## src/rtl/stack_rpn_pkg.sv

```systemverilog
// rtl/stack_rpn_pkg.sv - opcodes, FSM states and per-op stack requirements for the RPN stack master
package stack_rpn_pkg;

    localparam int OP_W = 3;

    typedef enum logic [OP_W-1:0] {
        OP_PUSH = 3'd0,
        OP_POP  = 3'd1,
        OP_ADD  = 3'd2,
        OP_SUB  = 3'd3,
        OP_AND  = 3'd4,
        OP_XOR  = 3'd5,
        OP_DUP  = 3'd6,
        OP_SWAP = 3'd7
    } op_e;

    typedef enum logic [2:0] {
        ST_IDLE = 3'd0,
        ST_RD_A = 3'd1,
        ST_RD_B = 3'd2,
        ST_WR   = 3'd3,
        ST_WR2  = 3'd4,
        ST_DONE = 3'd5
    } state_e;

    // grows: the op leaves the stack one entry deeper, so it needs a free slot
    typedef struct packed {
        logic [1:0] min_cnt;
        logic       grows;
    } op_req_t;

    function automatic op_req_t op_req(op_e op);
        op_req_t r;
        case (op)
            OP_PUSH: r = '{min_cnt: 2'd0, grows: 1'b1};
            OP_POP:  r = '{min_cnt: 2'd1, grows: 1'b0};
            OP_DUP:  r = '{min_cnt: 2'd1, grows: 1'b1};
            default: r = '{min_cnt: 2'd2, grows: 1'b0};
        endcase
        return r;
    endfunction

endpackage

```

## src/rtl/rpn_alu.sv

```systemverilog
// rtl/rpn_alu.sv - combinational value to push for each op; A is the former top, B the entry below
module rpn_alu
    import stack_rpn_pkg::*;
#(
    parameter int WIDTH = 2
) (
    input  logic [OP_W-1:0]  op_i,
    input  logic [WIDTH-1:0] a_i,
    input  logic [WIDTH-1:0] b_i,
    input  logic [WIDTH-1:0] arg_i,
    output logic [WIDTH-1:0] val_o
);

    always_comb begin
        val_o = '0;
        case (op_e'(op_i))
            OP_PUSH: val_o = arg_i;
            OP_ADD:  val_o = b_i + a_i;
            OP_SUB:  val_o = b_i - a_i;
            OP_AND:  val_o = b_i & a_i;
            OP_XOR:  val_o = b_i ^ a_i;
            OP_DUP:  val_o = a_i;
            OP_SWAP: val_o = a_i;
            default: val_o = '0;
        endcase
    end

endmodule

```

## src/rtl/stack_rpn_ctrl.sv

```systemverilog
// rtl/stack_rpn_ctrl.sv - RPN command master driving a LIFO stack; STACK_RPN_CHECK_EN adds sticky chk_err_o
module stack_rpn_ctrl
    import stack_rpn_pkg::*;
#(
    parameter int WIDTH = 2,
    parameter int DEPTH = 4
) (
    input  logic             clk_i,
    input  logic             rst_i,
    input  logic             cmd_valid_i,
    output logic             cmd_ready_o,
    input  logic [OP_W-1:0]  cmd_op_i,
    input  logic [WIDTH-1:0] cmd_arg_i,
    output logic             res_valid_o,
    output logic [WIDTH-1:0] res_data_o,
    output logic             res_err_o,
    output logic             st_push_o,
    output logic             st_pop_o,
    output logic [WIDTH-1:0] st_data_in_o,
    input  logic [WIDTH-1:0] st_data_out_i,
    input  logic             st_full_i,
    input  logic             st_empty_i
`ifdef STACK_RPN_CHECK_EN
    ,
    output logic             chk_err_o
`endif
);

    localparam int CNT_W = $clog2(DEPTH + 1);

    localparam logic [2:0] S_IDLE = 3'(ST_IDLE);
    localparam logic [2:0] S_RD_A = 3'(ST_RD_A);
    localparam logic [2:0] S_RD_B = 3'(ST_RD_B);
    localparam logic [2:0] S_WR   = 3'(ST_WR);
    localparam logic [2:0] S_WR2  = 3'(ST_WR2);
    localparam logic [2:0] S_DONE = 3'(ST_DONE);

    logic [2:0]       state_q, state_d;
    op_e              op_q, op_d;
    logic [WIDTH-1:0] arg_q, arg_d;
    logic [WIDTH-1:0] a_q, a_d;
    logic [WIDTH-1:0] b_q, b_d;
    logic [WIDTH-1:0] res_q, res_d;
    logic             err_q, err_d;
    logic [CNT_W-1:0] cnt_q, cnt_d;

    logic [WIDTH-1:0] alu_val;
    op_req_t          req;
    logic             push, pop;

    rpn_alu #(.WIDTH(WIDTH)) u_alu (
        .op_i  (op_q),
        .a_i   (a_q),
        .b_i   (b_q),
        .arg_i (arg_q),
        .val_o (alu_val)
    );

    // Strobes are pure state decodes; DUP only peeks in RD_A
    assign push         = (state_q == S_WR) || (state_q == S_WR2);
    assign pop          = ((state_q == S_RD_A) && (op_q != OP_DUP)) || (state_q == S_RD_B);
    assign st_push_o    = push;
    assign st_pop_o     = pop;
    assign st_data_in_o = (state_q == S_WR) ? alu_val : ((state_q == S_WR2) ? b_q : '0);
    assign cmd_ready_o  = (state_q == S_IDLE);
    assign res_valid_o  = (state_q == S_DONE);
    assign res_err_o    = (state_q == S_DONE) && err_q;
    assign res_data_o   = (state_q == S_DONE) ? res_q : '0;

    assign req = op_req(op_e'(cmd_op_i));

    always_comb begin
        state_d = state_q;
        op_d    = op_q;
        arg_d   = arg_q;
        a_d     = a_q;
        b_d     = b_q;
        res_d   = res_q;
        err_d   = err_q;
        case (state_q)
            S_IDLE: begin
                if (cmd_valid_i) begin
                    op_d  = op_e'(cmd_op_i);
                    arg_d = cmd_arg_i;
                    res_d = '0;
                    err_d = (cnt_q < CNT_W'(req.min_cnt)) ||
                            (req.grows && (cnt_q == CNT_W'(DEPTH)));
                    if (err_d)
                        state_d = S_DONE;
                    else if (op_e'(cmd_op_i) == OP_PUSH)
                        state_d = S_WR;
                    else
                        state_d = S_RD_A;
                end
            end
            S_RD_A: begin
                a_d = st_data_out_i;
                if (op_q == OP_POP) begin
                    res_d   = st_data_out_i;
                    state_d = S_DONE;
                end else if (op_q == OP_DUP) begin
                    state_d = S_WR;
                end else begin
                    state_d = S_RD_B;
                end
            end
            S_RD_B: begin
                b_d     = st_data_out_i;
                state_d = S_WR;
            end
            S_WR: begin
                res_d   = alu_val;
                state_d = (op_q == OP_SWAP) ? S_WR2 : S_DONE;
            end
            S_WR2: begin
                res_d   = b_q;
                state_d = S_DONE;
            end
            default: state_d = S_IDLE;
        endcase
    end

    always_comb begin
        cnt_d = cnt_q;
        if (push)
            cnt_d = cnt_q + CNT_W'(1);
        else if (pop)
            cnt_d = cnt_q - CNT_W'(1);
    end

    always_ff @(posedge clk_i) begin
        if (rst_i) begin
            state_q <= S_IDLE;
            op_q    <= OP_PUSH;
            arg_q   <= '0;
            a_q     <= '0;
            b_q     <= '0;
            res_q   <= '0;
            err_q   <= 1'b0;
            cnt_q   <= '0;
        end else begin
            state_q <= state_d;
            op_q    <= op_d;
            arg_q   <= arg_d;
            a_q     <= a_d;
            b_q     <= b_d;
            res_q   <= res_d;
            err_q   <= err_d;
            cnt_q   <= cnt_d;
        end
    end

`ifdef STACK_RPN_CHECK_EN
    logic chk_q;

    always_ff @(posedge clk_i) begin
        if (rst_i)
            chk_q <= 1'b0;
        else if ((state_q == S_IDLE) &&
                 (((cnt_q == '0) != st_empty_i) || ((cnt_q == CNT_W'(DEPTH)) != st_full_i)))
            chk_q <= 1'b1;
    end

    assign chk_err_o = chk_q;
`else
    logic unused_flags;
    assign unused_flags = st_full_i ^ st_empty_i;
`endif

endmodule

```

## config.mk

```make
export PLATFORM = ihp-sg13g2
export DESIGN_NAME = stack_rpn_ctrl
export DESIGN_NICKNAME = d
export VERILOG_FILES = /design/src/rtl/stack_rpn_pkg.sv /design/src/rtl/rpn_alu.sv /design/src/rtl/stack_rpn_ctrl.sv
export SDC_FILE = /design/constraint.sdc
export NUM_CORES = 1
export LEC_CHECK = 0
export CAP_MARGIN = 10
export CORE_UTILIZATION = 57
export CTS_BUF_LIST = sg13g2_buf_16
export DETAILED_ROUTE_END_ITERATION = 16
export DONT_BUFFER_PORTS = 1
export HOLD_SLACK_MARGIN = 0.15
export PLACE_DENSITY = 0.76
export SYNTH_ARGS = -nofsm -noshare
export SYNTH_HDL_FRONTEND = slang
export SYNTH_SLANG_ARGS = --single-unit
```

## constraint.sdc

```tcl
create_clock -name clk_i -period 0.93 [get_ports clk_i]
set_clock_uncertainty 0.05 [all_clocks]
set_input_delay 0.093 -clock clk_i [delete_from_list [all_inputs] [get_ports clk_i]]
set_output_delay 0.093 -clock clk_i [all_outputs]
set_load 0.02 [all_outputs]
```

# Word level (Yosys, flattened, before mapping)
# Cells that the tools add are included.
# Widths: inputs -> output; s select.
dict set report totals {
  regBits 18
  input_bits 12
  out_inout_bits 9
  word_cells 64
}
dict set report op_classes {
  addsub 4
  order_cmp 1
  eq_ne 18
  muxes 17
  n_bitwise 2
  n_reduce_logical 14
}
# operator n
set op_table {}
lappend op_table {{$eq 3x3->1 const B} 8}
lappend op_table {{$mux 3} 5}
lappend op_table {{$pmux 3 s5} 1}
lappend op_table {{$eq 3x2->1 const B} 4}
lappend op_table {{$mux 2} 6}
lappend op_table {{$pmux 2 s6} 1}
lappend op_table {{$eq 3x1->1 const B} 3}
lappend op_table {{$logic_not 3->1} 3}
lappend op_table {{$pmux 3 s3} 1}
lappend op_table {{$pmux 2 s4} 1}
lappend op_table {{$reduce_bool 4->1} 1}
lappend op_table {{$add 3x1->3 const B} 1}
lappend op_table {{$logic_and 1x1->1} 3}
lappend op_table {{$logic_or 1x1->1} 3}
lappend op_table {{$lt 3x2->1} 1}
lappend op_table {{$ne 3x3->1 const B} 1}
lappend op_table {{$reduce_and 3->1} 1}
lappend op_table {{$sub 3x1->3 const B} 1}
lappend op_table {{$add 2x2->2} 1}
lappend op_table {{$and 2x2->2} 1}
lappend op_table {{$mux 1} 2}
lappend op_table {{$ne 2x1->1 const B} 1}
lappend op_table {{$ne 2x2->1 const B} 1}
lappend op_table {{$reduce_and 2->1} 1}
lappend op_table {{other kinds (4)} 4}

# Logic depth before layout (Yosys ltp)
# Gate-level depths: netlist of the first run.
dict set report depth {
  word_depth 7
  ltp_mapped 6
  ltp_nobuf 5
}

# By module
# From an unflattened synthesis of the first run, not the netlist that was laid out.
dict set report unflattened {
  hier_cells 170
  hier_area_um2 2291.4
}
# mod instances cells_each area_each_um2 seq_area_each_um2
set by_module_without_submodules {}
lappend by_module_without_submodules {stack_rpn_ctrl 1 146 2053.9 881.8}
lappend by_module_without_submodules {rpn_alu 1 24 237.6 0.0}

# Least setup slack after synthesis of the first run
# Ideal clock, no wire load.
dict set report synth_timing {
  kind {flip-flop to flip-flop}
  from {register state_q[0]}
  to {register state_q[1]}
  setup_ns 0.117
  arrival_time_ns 1.008
  t_required_ns 0.763
  slack_ns -0.245
  stages_incl_launch_ff 7
  path_buffers 2
  period_less_slack_ns 1.175
  path_cell_list {dfrbpq_1 > buf_8 > nor3_1 > and2_1 > buf_4 > and2_1 > a21o_1}
}
dict set report synth_via {
  elab_chain_len 2
  elab_cells_between_ends 7
  classes_between {5 x eq/ne; 1 x mux; 1 x reduce/logical}
}
# element line
set synth_rtl {}
lappend synth_rtl {{start: declaration} stack_rpn_ctrl.sv:38} ;# logic [2:0] state_q, state_d;
lappend synth_rtl {{start signal: assignment} stack_rpn_ctrl.sv:142} ;# state_q <= state_d;
lappend synth_rtl {{$logic_not 3->1 (*)} n/a}
lappend synth_rtl {{net cmd_ready_o} stack_rpn_ctrl.sv:11} ;# output logic cmd_ready_o,
lappend synth_rtl {{$pmux 3 s5 or $ne 2x2->1 (tied branches)} n/a}
# The timed path passes the listed nets; every way through them passes the cells marked *.
# A chain may end at the register's enable or synchronous reset.

# Final worst setup path of the first run
dict set report layout_timing {
  from {register a_q[1]}
  to {output st_data_in_o[1]}
}
dict set report layout_via {
  elab_chain_len 3
  elab_cells_between_ends 6
  classes_between {2 x add/sub; 2 x mux; 2 x bitwise}
}
# element line
set layout_rtl {}
lappend layout_rtl {{start: declaration} stack_rpn_ctrl.sv:41} ;# logic [WIDTH-1:0] a_q, a_d;
lappend layout_rtl {{start signal: assignment} stack_rpn_ctrl.sv:136} ;# a_q <= '0;
lappend layout_rtl {{start signal: assignment} stack_rpn_ctrl.sv:145} ;# a_q <= a_d;
lappend layout_rtl {{$add 2x2->2, or another cell as far along} rpn_alu.sv:18} ;# OP_ADD: val_o = b_i + a_i;
lappend layout_rtl {{$pmux 2 s6 (*)} rpn_alu.sv:16} ;# case (op_e'(op_i))
lappend layout_rtl {{$mux 2 (*)} stack_rpn_ctrl.sv:64} ;# assign st_data_in_o = (state_q == S_WR) ? alu_val : ((state_q == S_WR2) ? b_q : '0);
lappend layout_rtl {{end: declaration} stack_rpn_ctrl.sv:19} ;# output logic [WIDTH-1:0] st_data_in_o,
# Every way passes the cells marked *; elsewhere a longest branch is shown, timed or not.

==> results.json, run 1 <==
{
  "status": "complete, but fails checks",
  "failed_checks": "negative setup slack",
  "cts_inserted_buffers": 5,
  "wirelength_um": 9190,
  "final_layout_size_suffix_gt1_frac": 0.283,
  "fp.dieArea_mm2": 0.0102,
  "cp.arrival_ns": 1.22,
  "wl_metal4_um": 1710,
  "synth.ff_latch_count": 18,
  "post_layout_nonfiller_instances": 276,
  "finalNetCount": 288,
  "vias": 1914,
  "synth_cell_types": 31,
  "cp_cell_sequence": "nand2b_1 -> a221oi_1 -> nand3b_1 -> nand3_1 -> o21ai_1 -> buf_2",
  "largest_net_degree_at_the_start_of_global_routing": 16,
  "finalWeightedCongestion": 0.493,
  "area_delta_synth_final_pct": 53.7,
  "sequential_cell_area_fraction_in_the_yosys_report": 0.356,
  "fmax_mhz": 733,
  "chipWidth_um": 101,
  "clk-insertion-delay-late_ns": 0.13,
  "crit_path_end_kind": "primary output",
  "tightestPinTransition_ns": 0.276,
  "report.final.setup_viol": 26,
  "power_leakage_nw": 70.2,
  "type_of_the_most_critical_hold_path": "in -> reg",
  "die_y_um": 101,
  "timing_hold_violations_final": 0,
  "criticalPathCategory": "reg -> out",
  "synth.area.mux_share": 0.0374,
  "whs_ns": 0.209,
  "fin_crit_ns": 1.36,
  "post_placement_cell_count": 231,
  "setup.reg_to_reg.worst_slack_ns": -0.35,
  "synth_top_cells_by_area": "sg13g2_dfrbpq_1 36%, sg13g2_buf_8 5.7%, sg13g2_a21oi_1 5.5%, sg13g2_o21ai_1 5.5%, sg13g2_nand2_1 4.7%",
  "clock_tree.htree_level_count": 2,
  "n_antenna_cell": 0,
  "power.density_mw_per_mm2": 1310,
  "cts_num_sinks": 18,
  "grt_setup_unrepaired": "yes",
  "start_util": 0.590,
  "grt-ovfl-total": 0,
  "netlist_area_mm2": 0.00247,
  "yosys_warnings": 1,
  "n_fill_cell": 104,
  "preCtsSetupSlack_ns": -0.170,
  "max_fanout_violation_count": 0,
  "max_stage_delay_ns": 0.21,
  "core_area_mm2": 0.00419,
  "sequential_cell_area_um2": 894,
  "synth.top_cell.area_share": 0.356,
  "grt_first_pass_wirelength_um": 10800,
  "drt-initial-drc-count": 222,
  "cp_launch_type": "flop",
  "drc": 0,
  "routedLengthmetal2_um": 4160,
  "netlist.top_cell.by_area": "sg13g2_dfrbpq_1",
  "wl_metal3_um": 3310,
  "maxCapViolations": 0,
  "multiInputGateArea_mm2": 0.00147,
  "crit_path_max_fanout": 5,
  "crit_slowest_cell": "sg13g2_dfrbpq_2",
  "tapCellCount": 0,
  "final_max_slew_viol_count": 0,
  "first_pass_iters": 4,
  "cts_max_path_buffers": 2,
  "post_synthesis_compound_gate_area_fraction": 0.169,
  "dp.final_hpwl_um": 3780,
  "cts_tree": "built",
  "netlist_top_cells_count": "18 x sg13g2_dfrbpq_1, 16 x sg13g2_nand2_1, 15 x sg13g2_a21oi_1, 15 x sg13g2_o21ai_1, 14 x sg13g2_nor2_1",
  "post_synth.cell_area_avg_um2": 14.1,
  "ctsRootBufferMaster": "sg13g2_buf_16",
  "avgViaCountPerCell": 6.93,
  "first_global_vias": 1628,
  "setup_ws_ns": -0.434,
  "worst-endpoint-required_ns": 0.79,
  "timing.max_slew.rel_slack": 0.890,
  "grt_use_total": 0.0948,
  "combinational_family_with_the_most_area_after_synthesis": "simple AND/OR/NAND/NOR gates",
  "worst_setup_hold_path_clk_slew_ns": 0.02,
  "critPathTopFamily": "simple AND/OR/NAND/NOR gates",
  "synth-main-ff-cell": "sg13g2_dfrbpq_1",
  "peakVddDrop_v": 0.0180,
  "drtAntennaViolNets": 0,
  "row_count": 17,
  "grt_antenna_before_repair": 0,
  "hold_path_startpoint": "rst_i",
  "yosys.cell_count.top_type": "sg13g2_dfrbpq_1",
  "worstPathBufferInverterCount": 1,
  "port_buffers": 0,
  "startpoint": "a_q[1]",
  "area_share_of_and_or_nand_nor_cells_after_synthesis": 0.307,
  "number_of_cells_produced_by_synthesis": 175,
  "post_synth_xor_area_fraction": 0.0235,
  "reg2reg_from": "a_q[1]",
  "route.detailed.wl_per_inst_um": 33.3,
  "overall_power_mw": 5.00,
  "final_core_util": 0.907,
  "final.period_utilization": 1.47,
  "io_pins": 21
}
[registers in the layout (all words and copies together) (netlist names)]
register,cells
a_q,2
arg_q,2
b_q,2
cnt_q,3
err_q,1
op_q,3
res_q,2
state_q,3
[stage by stage]
step           area, µm²  setup TNS (ns)
2_1_floorplan       2610          -0.276
3_3_place_gp        2830           -1.34
3_5_place_dp        2830           -1.87
4_1_cts             3590           -2.53
5_1_grt             3800           -5.93
6_report            3800           -4.75
[worst paths after layout]
check	endpoint	depth (start not counted)
max reg2reg	res_q[1]	6
min	cnt_q[2]	4
max	st_data_in_o[1]	6
min reg2reg	arg_q[1]	2
[cell usage in the layout, fill, tap and decap left out, types with 2 or more instances in the layout]
master and n:
sg13g2_buf_4 3, sg13g2_nor3_1 3, sg13g2_buf_8 11, sg13g2_nor4_1 3
sg13g2_a221oi_1 6, sg13g2_or3_1 2, sg13g2_dfrbpq_1 11, sg13g2_dfrbpq_2 7
sg13g2_a21oi_2 9, sg13g2_nor3_2 2, sg13g2_buf_2 13, sg13g2_dlygate4sd3_1 12
sg13g2_buf_16 6, sg13g2_a21o_1 2, sg13g2_nand2b_2 2, sg13g2_and2_1 7
sg13g2_nand2_2 10, sg13g2_nand3_1 7, sg13g2_nor2_2 5, sg13g2_a22oi_1 3
sg13g2_nand2b_1 5, sg13g2_nor2_1 9, sg13g2_nor2b_2 2, sg13g2_nor2b_1 7
sg13g2_buf_1 48, sg13g2_nand4_1 3, sg13g2_a21oi_1 6, sg13g2_and2_2 5
sg13g2_mux2_1 4, sg13g2_o21ai_1 15, sg13g2_inv_1 11, sg13g2_nand2_1 6
sg13g2_tiehi 18, sg13g2_nand3b_1 4, sg13g2_xnor2_1 3
[where the power goes]
group / internal (mW) / total [mW] / switching, mW
Sequential: 1.37 / 1.55 / 0.177
Clock: 0.789 / 1.09 / 0.302
Combinational: 1.16 / 2.35 / 1.19
[worst reg2reg max path, stage by stage (launching register included)]
cell	delay, ns
sg13g2_dfrbpq_2	0.21
sg13g2_nand2b_1	0.12
sg13g2_a221oi_1	0.20
sg13g2_nand3b_1	0.12
sg13g2_nand3_1	0.18
sg13g2_buf_1	0.13
sg13g2_a221oi_1	0.12
[area by class of cell]
type                            count  share of cell area
Multi-Input combinational cell    135               0.386
Sequential cell                    18               0.235
Inverter                           10              0.0157
Tie cell                           18              0.0344
Clock inverter                      2             0.00286
Timing Repair Buffer               88               0.266
Clock buffer                        5              0.0596
[logic make-up (layout without fill, tap and decap cells)]
kind of cell | count (synthesis) | after routing
DFF | 18 | 18
other | 1 | 18
xor gates and xnor gates | 4 | 4
and+or+nand+nor | 85 | 85
AOI/OAI and AO/OA | 41 | 41
buffers and inverters | 21 | 105
muxes | 5 | 5
[per-layer routing]
layer,track usage,share of wire,up-vias
Metal1,-,-,803
Metal2,0.268,0.45,873
Metal3,0.123,0.36,234
Metal4,0.0114,0.19,4
Metal5,0,0.0012,-
[what timing repair did]
action	CTS	global route
pin swaps	27	14
hold endpoints to repair	18	0
hold buffers	12	0
gates resized for setup	42	26
setup buffers	15	13
endpoints found under the setup margin	24	26
No activity file was read; power rests on OpenSTA's default activity.
==> inputs of run 2 (changes only) <==
BUFFER_PORTS_ARGS = -buffer_cell sg13g2_buf_2   (was not set)
CORE_UTILIZATION = 52   (was 57)
DONT_BUFFER_PORTS = not set   (was 1)
GPL_TIMING_DRIVEN = 0   (was not set)
==> results.json, run 2 (synthesis results as in run 1) <==
{
  "fmax_mhz": 774,
  "grt_use_total": 0.0921,
  "largest_net_degree_at_the_start_of_global_routing": 9,
  "dp.final_hpwl_um": 3670,
  "fp.dieArea_mm2": 0.0108,
  "start_util": 0.561,
  "failed_checks": "negative setup slack",
  "wl_metal4_um": 1170,
  "max_fanout_violation_count": 0,
  "io_pins": 21,
  "overall_power_mw": 4.92,
  "tightestPinTransition_ns": 0.249,
  "drt-initial-drc-count": 183,
  "cp.arrival_ns": 1.15,
  "final.period_utilization": 1.39,
  "preCtsSetupSlack_ns": -0.403,
  "worst_setup_hold_path_clk_slew_ns": 0.02,
  "finalWeightedCongestion": 0.477,
  "row_count": 17,
  "post_layout_nonfiller_instances": 262,
  "grt_first_pass_wirelength_um": 10900,
  "wirelength_um": 7410,
  "whs_ns": 0.181,
  "status": "complete, but fails checks",
  "first_global_vias": 1637,
  "drc": 0,
  "report.final.setup_viol": 25,
  "cts_tree": "built",
  "setup_ws_ns": -0.361,
  "core_area_mm2": 0.00441,
  "n_fill_cell": 126,
  "final_max_slew_viol_count": 0,
  "tapCellCount": 0,
  "wl_metal3_um": 2750,
  "clk-insertion-delay-late_ns": 0.13,
  "cts_max_path_buffers": 2,
  "power_leakage_nw": 85.0,
  "die_y_um": 104,
  "clock_tree.htree_level_count": 2,
  "maxCapViolations": 0,
  "route.detailed.wl_per_inst_um": 28.3,
  "peakVddDrop_v": 0.0124,
  "criticalPathCategory": "reg -> out",
  "worst-endpoint-required_ns": 0.79,
  "crit_path_end_kind": "primary output",
  "final_cell_mix": "22 x sg13g2_buf_1, 21 x sg13g2_buf_2, 18 x sg13g2_buf_8, 18 x sg13g2_tiehi, 15 x sg13g2_o21ai_1",
  "crit_path_max_fanout": 2,
  "avgViaCountPerCell": 6.59,
  "area_delta_synth_final_pct": 53.3,
  "power.density_mw_per_mm2": 1300,
  "ctsRootBufferMaster": "sg13g2_buf_16",
  "vias": 1727,
  "type_of_the_most_critical_hold_path": "in -> reg",
  "timing.max_slew.rel_slack": 0.901,
  "port_buffers": 17,
  "chipWidth_um": 104,
  "grt_setup_unrepaired": "yes",
  "final_layout_size_suffix_gt1_frac": 0.351,
  "grt_antenna_before_repair": 0,
  "top_regs": "cnt_q x3, op_q x3, state_q x3",
  "layout_commonest_cell": "sg13g2_buf_1",
  "n_antenna_cell": 0,
  "first_pass_iters": 4,
  "post_placement_cell_count": 217,
  "timing_hold_violations_final": 0,
  "grt-ovfl-total": 0,
  "cts_inserted_buffers": 5,
  "fin_crit_ns": 1.29,
  "cts_num_sinks": 18,
  "drtAntennaViolNets": 0,
  "routedLengthmetal2_um": 3450,
  "finalNetCount": 274,
  "cp_launch_type": "flop"
}
==> run 2: changes by cell type in the layout (fill, tap and decap cells not counted), sizes merged <==
cell | previous run | this run
buf | 81 | 71
dlygate4sd3 | 12 | 8
==> run 2: critical path: stages, from the launching register on <==
cell	delay, ns
sg13g2_dfrbpq_2	0.19
sg13g2_buf_1	0.07
sg13g2_xor2_1	0.11
sg13g2_a221oi_1	0.14
sg13g2_nand3b_1	0.11
sg13g2_nand3_1	0.14
sg13g2_o21ai_1	0.10
sg13g2_buf_2	0.14
==> run 2: worst paths after layout <==
check | startpoint | to | slack, ns | cells past startpoint
max | op_q[0] | st_data_in_o[1] | -0.36 | 7
min | rst_i | state_q[0] | 0.18 | 3
max reg2reg | op_q[1] | state_q[1] | -0.35 | 8
min reg2reg | err_q | err_q | 0.25 | 2
==> run 2: final cells by class <==
cell class                      instances  area [µm²]  area share
Buffer                                  7         125      0.0330
Inverter                               10        56.2      0.0148
Tie cell                               18         131      0.0344
Multi-Input combinational cell        135        1460       0.385
Clock inverter                          2        10.9     0.00287
Timing Repair Buffer                   67         884       0.233
Clock buffer                            5         227      0.0598
Sequential cell                        18         898       0.237
==> run 2: metal layers <==
| metal | part of all wire | global-route usage |
|---|---|---|
| Metal2 | 0.47 | 0.248 |
| Metal3 | 0.37 | 0.122 |
| Metal4 | 0.16 | 0.0176 |
| Metal5 | 0.0038 | 0 |
==> run 2: repair_timing <==
item	4_1_cts	5_1_grt
setup endpoints to repair	22	27
endpoints found under the hold margin	8	0
resized for setup	52	34
hold buffers	8	0
pin swaps	22	30
setup buffers	24	16
==> run 2: metrics by stage <==
step                      setup TNS [ns]  area (µm²)  utilization
final                              -4.28        3790        0.860
after global routing               -5.44        3790        0.860
after CTS                          -3.15        3710        0.841
after detailed placement           -4.25        2830        0.641
after global placement             -1.63        2770        0.628
after floorplan                   -0.276        2610            -
==> run 2: report_power, final <==
group / switching, mW / internal [mW] / total, mW
logic: 1.13 / 1.21 / 2.34
registers: 0.137 / 1.38 / 1.51
clock network: 0.280 / 0.788 / 1.07
==> inputs of run 3 (changes only) <==
MAX_ROUTING_LAYER = Metal4   (was not set)
==> results.json, run 3 (synthesis results as in run 1) <==
{
  "status": "complete, but fails checks",
  "failed_checks": "negative setup slack",
  "grt_first_pass_wirelength_um": 10900,
  "report.final.setup_viol": 25,
  "final_cell_mix": "22 x sg13g2_buf_2, 21 x sg13g2_buf_1, 18 x sg13g2_buf_8, 18 x sg13g2_tiehi, 15 x sg13g2_o21ai_1",
  "final_layout_size_suffix_gt1_frac": 0.357,
  "preCtsSetupSlack_ns": -0.403,
  "clock_tree.htree_level_count": 2,
  "sequential_cell_area_um2": 898,
  "critPathTopFamily": "compound AO/OA/AOI/OAI gates",
  "wl_metal4_um": 1240,
  "vias": 1754,
  "n_antenna_cell": 0,
  "worst-endpoint-required_ns": 0.79,
  "area_delta_synth_final_pct": 55.2,
  "type_of_the_most_critical_hold_path": "in -> reg",
  "ctsRootBufferMaster": "sg13g2_buf_16",
  "dp.final_hpwl_um": 3670,
  "grt_use_total": 0.128,
  "net-switching-power_mw": 1.59,
  "row_count": 17,
  "crit_path_max_fanout": 5,
  "fp.dieArea_mm2": 0.0108,
  "core_area_mm2": 0.00441,
  "setup-tns-final_ns": -4.45,
  "clk-insertion-delay-late_ns": 0.13,
  "cellInternalPower_mw": 3.42,
  "first_global_vias": 1649,
  "routedLengthmetal2_um": 3640,
  "io_pins": 21,
  "worst_setup_hold_path_clk_slew_ns": 0.02,
  "power.clock.fraction": 0.214,
  "top_regs": "cnt_q x3, op_q x3, state_q x3",
  "max_fanout_violation_count": 0,
  "p_comb_frac": 0.485,
  "port_buffers": 17,
  "fmax_mhz": 766,
  "criticalPathCategory": "reg -> out",
  "wl_metal3_um": 2920,
  "setup_ws_ns": -0.376,
  "seqPwrFrac": 0.302,
  "fin_crit_ns": 1.31,
  "cts_inserted_buffers": 5,
  "route.detailed.wl_per_inst_um": 29.6,
  "start_util": 0.561,
  "cp_launch_type": "flop",
  "tapCellCount": 0,
  "chipWidth_um": 104,
  "wirelength_um": 7800,
  "maxCapViolations": 0,
  "tightestPinTransition_ns": 0.249,
  "worstPathBufferInverterCount": 3,
  "grt-ovfl-total": 0,
  "finalWeightedCongestion": 0.594,
  "crit_path_end_kind": "primary output",
  "grt_antenna_before_repair": 0,
  "avgViaCountPerCell": 6.67,
  "whs_ns": 0.180,
  "max_stage_delay_ns": 0.19,
  "cp_common_cell": "sg13g2_o21ai_1",
  "drc": 0,
  "first_pass_iters": 4,
  "power.density_mw_per_mm2": 1310,
  "multiInputGateArea_mm2": 0.00146,
  "cp.arrival_ns": 1.16,
  "drtAntennaViolNets": 0,
  "drt-initial-drc-count": 189,
  "final_max_slew_viol_count": 0,
  "cp_cell_sequence": "buf_8 -> buf_1 -> nor2b_1 -> o21ai_1 -> o21ai_1 -> a22oi_1 -> o21ai_1 -> buf_2",
  "cts_num_sinks": 18,
  "final.period_utilization": 1.40,
  "die_y_um": 104,
  "power.share.switching": 0.317,
  "placement.cell_area_mm2": 0.00283,
  "n_fill_cell": 120,
  "power_leakage_nw": 84.2,
  "finalNetCount": 275,
  "overall_power_mw": 5.02,
  "layout_commonest_cell": "sg13g2_buf_2",
  "cts_tree": "built",
  "largest_net_degree_at_the_start_of_global_routing": 9,
  "grt_setup_unrepaired": "yes",
  "timing.max_slew.rel_slack": 0.901,
  "cts_max_path_buffers": 2,
  "peakVddDrop_v": 0.0112,
  "finalInstanceArea_mm2": 0.00384,
  "crit_slowest_cell": "sg13g2_dfrbpq_2",
  "timing_hold_violations_final": 0
}
==> run 3: cell count changes in the layout (fill, tap and decap cells not counted), sizes merged <==
cell / delta
buf: +1
==> run 3: per-stage QoR <==
stage / std cells / util
6_report: 263 / 0.871
5_1_grt: 263 / 0.871
4_1_cts: 255 / 0.841
3_5_place_dp: 217 / 0.641
3_3_place_gp: 209 / 0.628
2_1_floorplan: 192 / -
==> run 3: cell type report <==
class | instances | share of cell area
multi-input cells | 135 | 0.381
inverters | 10 | 0.0146
clock inverters | 2 | 0.00283
flip-flops and latches | 18 | 0.234
tie cells | 18 | 0.0340
repair buffers | 67 | 0.231
clock buffers | 5 | 0.0590
plain buffers | 8 | 0.0444
==> run 3: power groups by stage <==
stage | clock network, mW | logic (mW) | registers, mW
final | 1.07 | 2.43 | 1.51
after global routing | 1.11 | 2.58 | 1.53
after CTS | 1.07 | 2.05 | 1.50
after detailed placement | 0 | 1.43 | 1.50
after global placement | 0 | 1.37 | 1.49
after floorplan | 0 | 1.12 | 1.46
==> run 3: worst min-delay path, delay by kind of cell <==
family	cells	cell delay, ns
buf+inv	1	0.11
compound gates	1	0.06
simple gates	1	0.07
==> run 3: routing by layer <==
metal   GRT usage  up-vias  part of all wire
Metal1          -      777                 -
Metal2      0.249      794              0.47
Metal3      0.121      183              0.37
Metal4     0.0176        0              0.16
Metal5          -        -                 0
==> run 3: timing repair <==
action,CTS,global route
resized for setup,52,35
gates cloned,0,0
pin swaps,22,30
setup buffers,24,16
hold endpoints to repair,8,0
hold buffers,8,0
endpoints found under the setup margin,22,27
==> run 3: path summary, 6_finish.rpt <==
check	slack, ns	from	cells past startpoint	endpoint
max reg2reg	-0.31	op_q[0]	7	cnt_q[1]
max	-0.38	op_q[0]	8	st_data_in_o[0]
min	0.18	rst_i	3	state_q[0]
min reg2reg	0.25	err_q	2	err_q
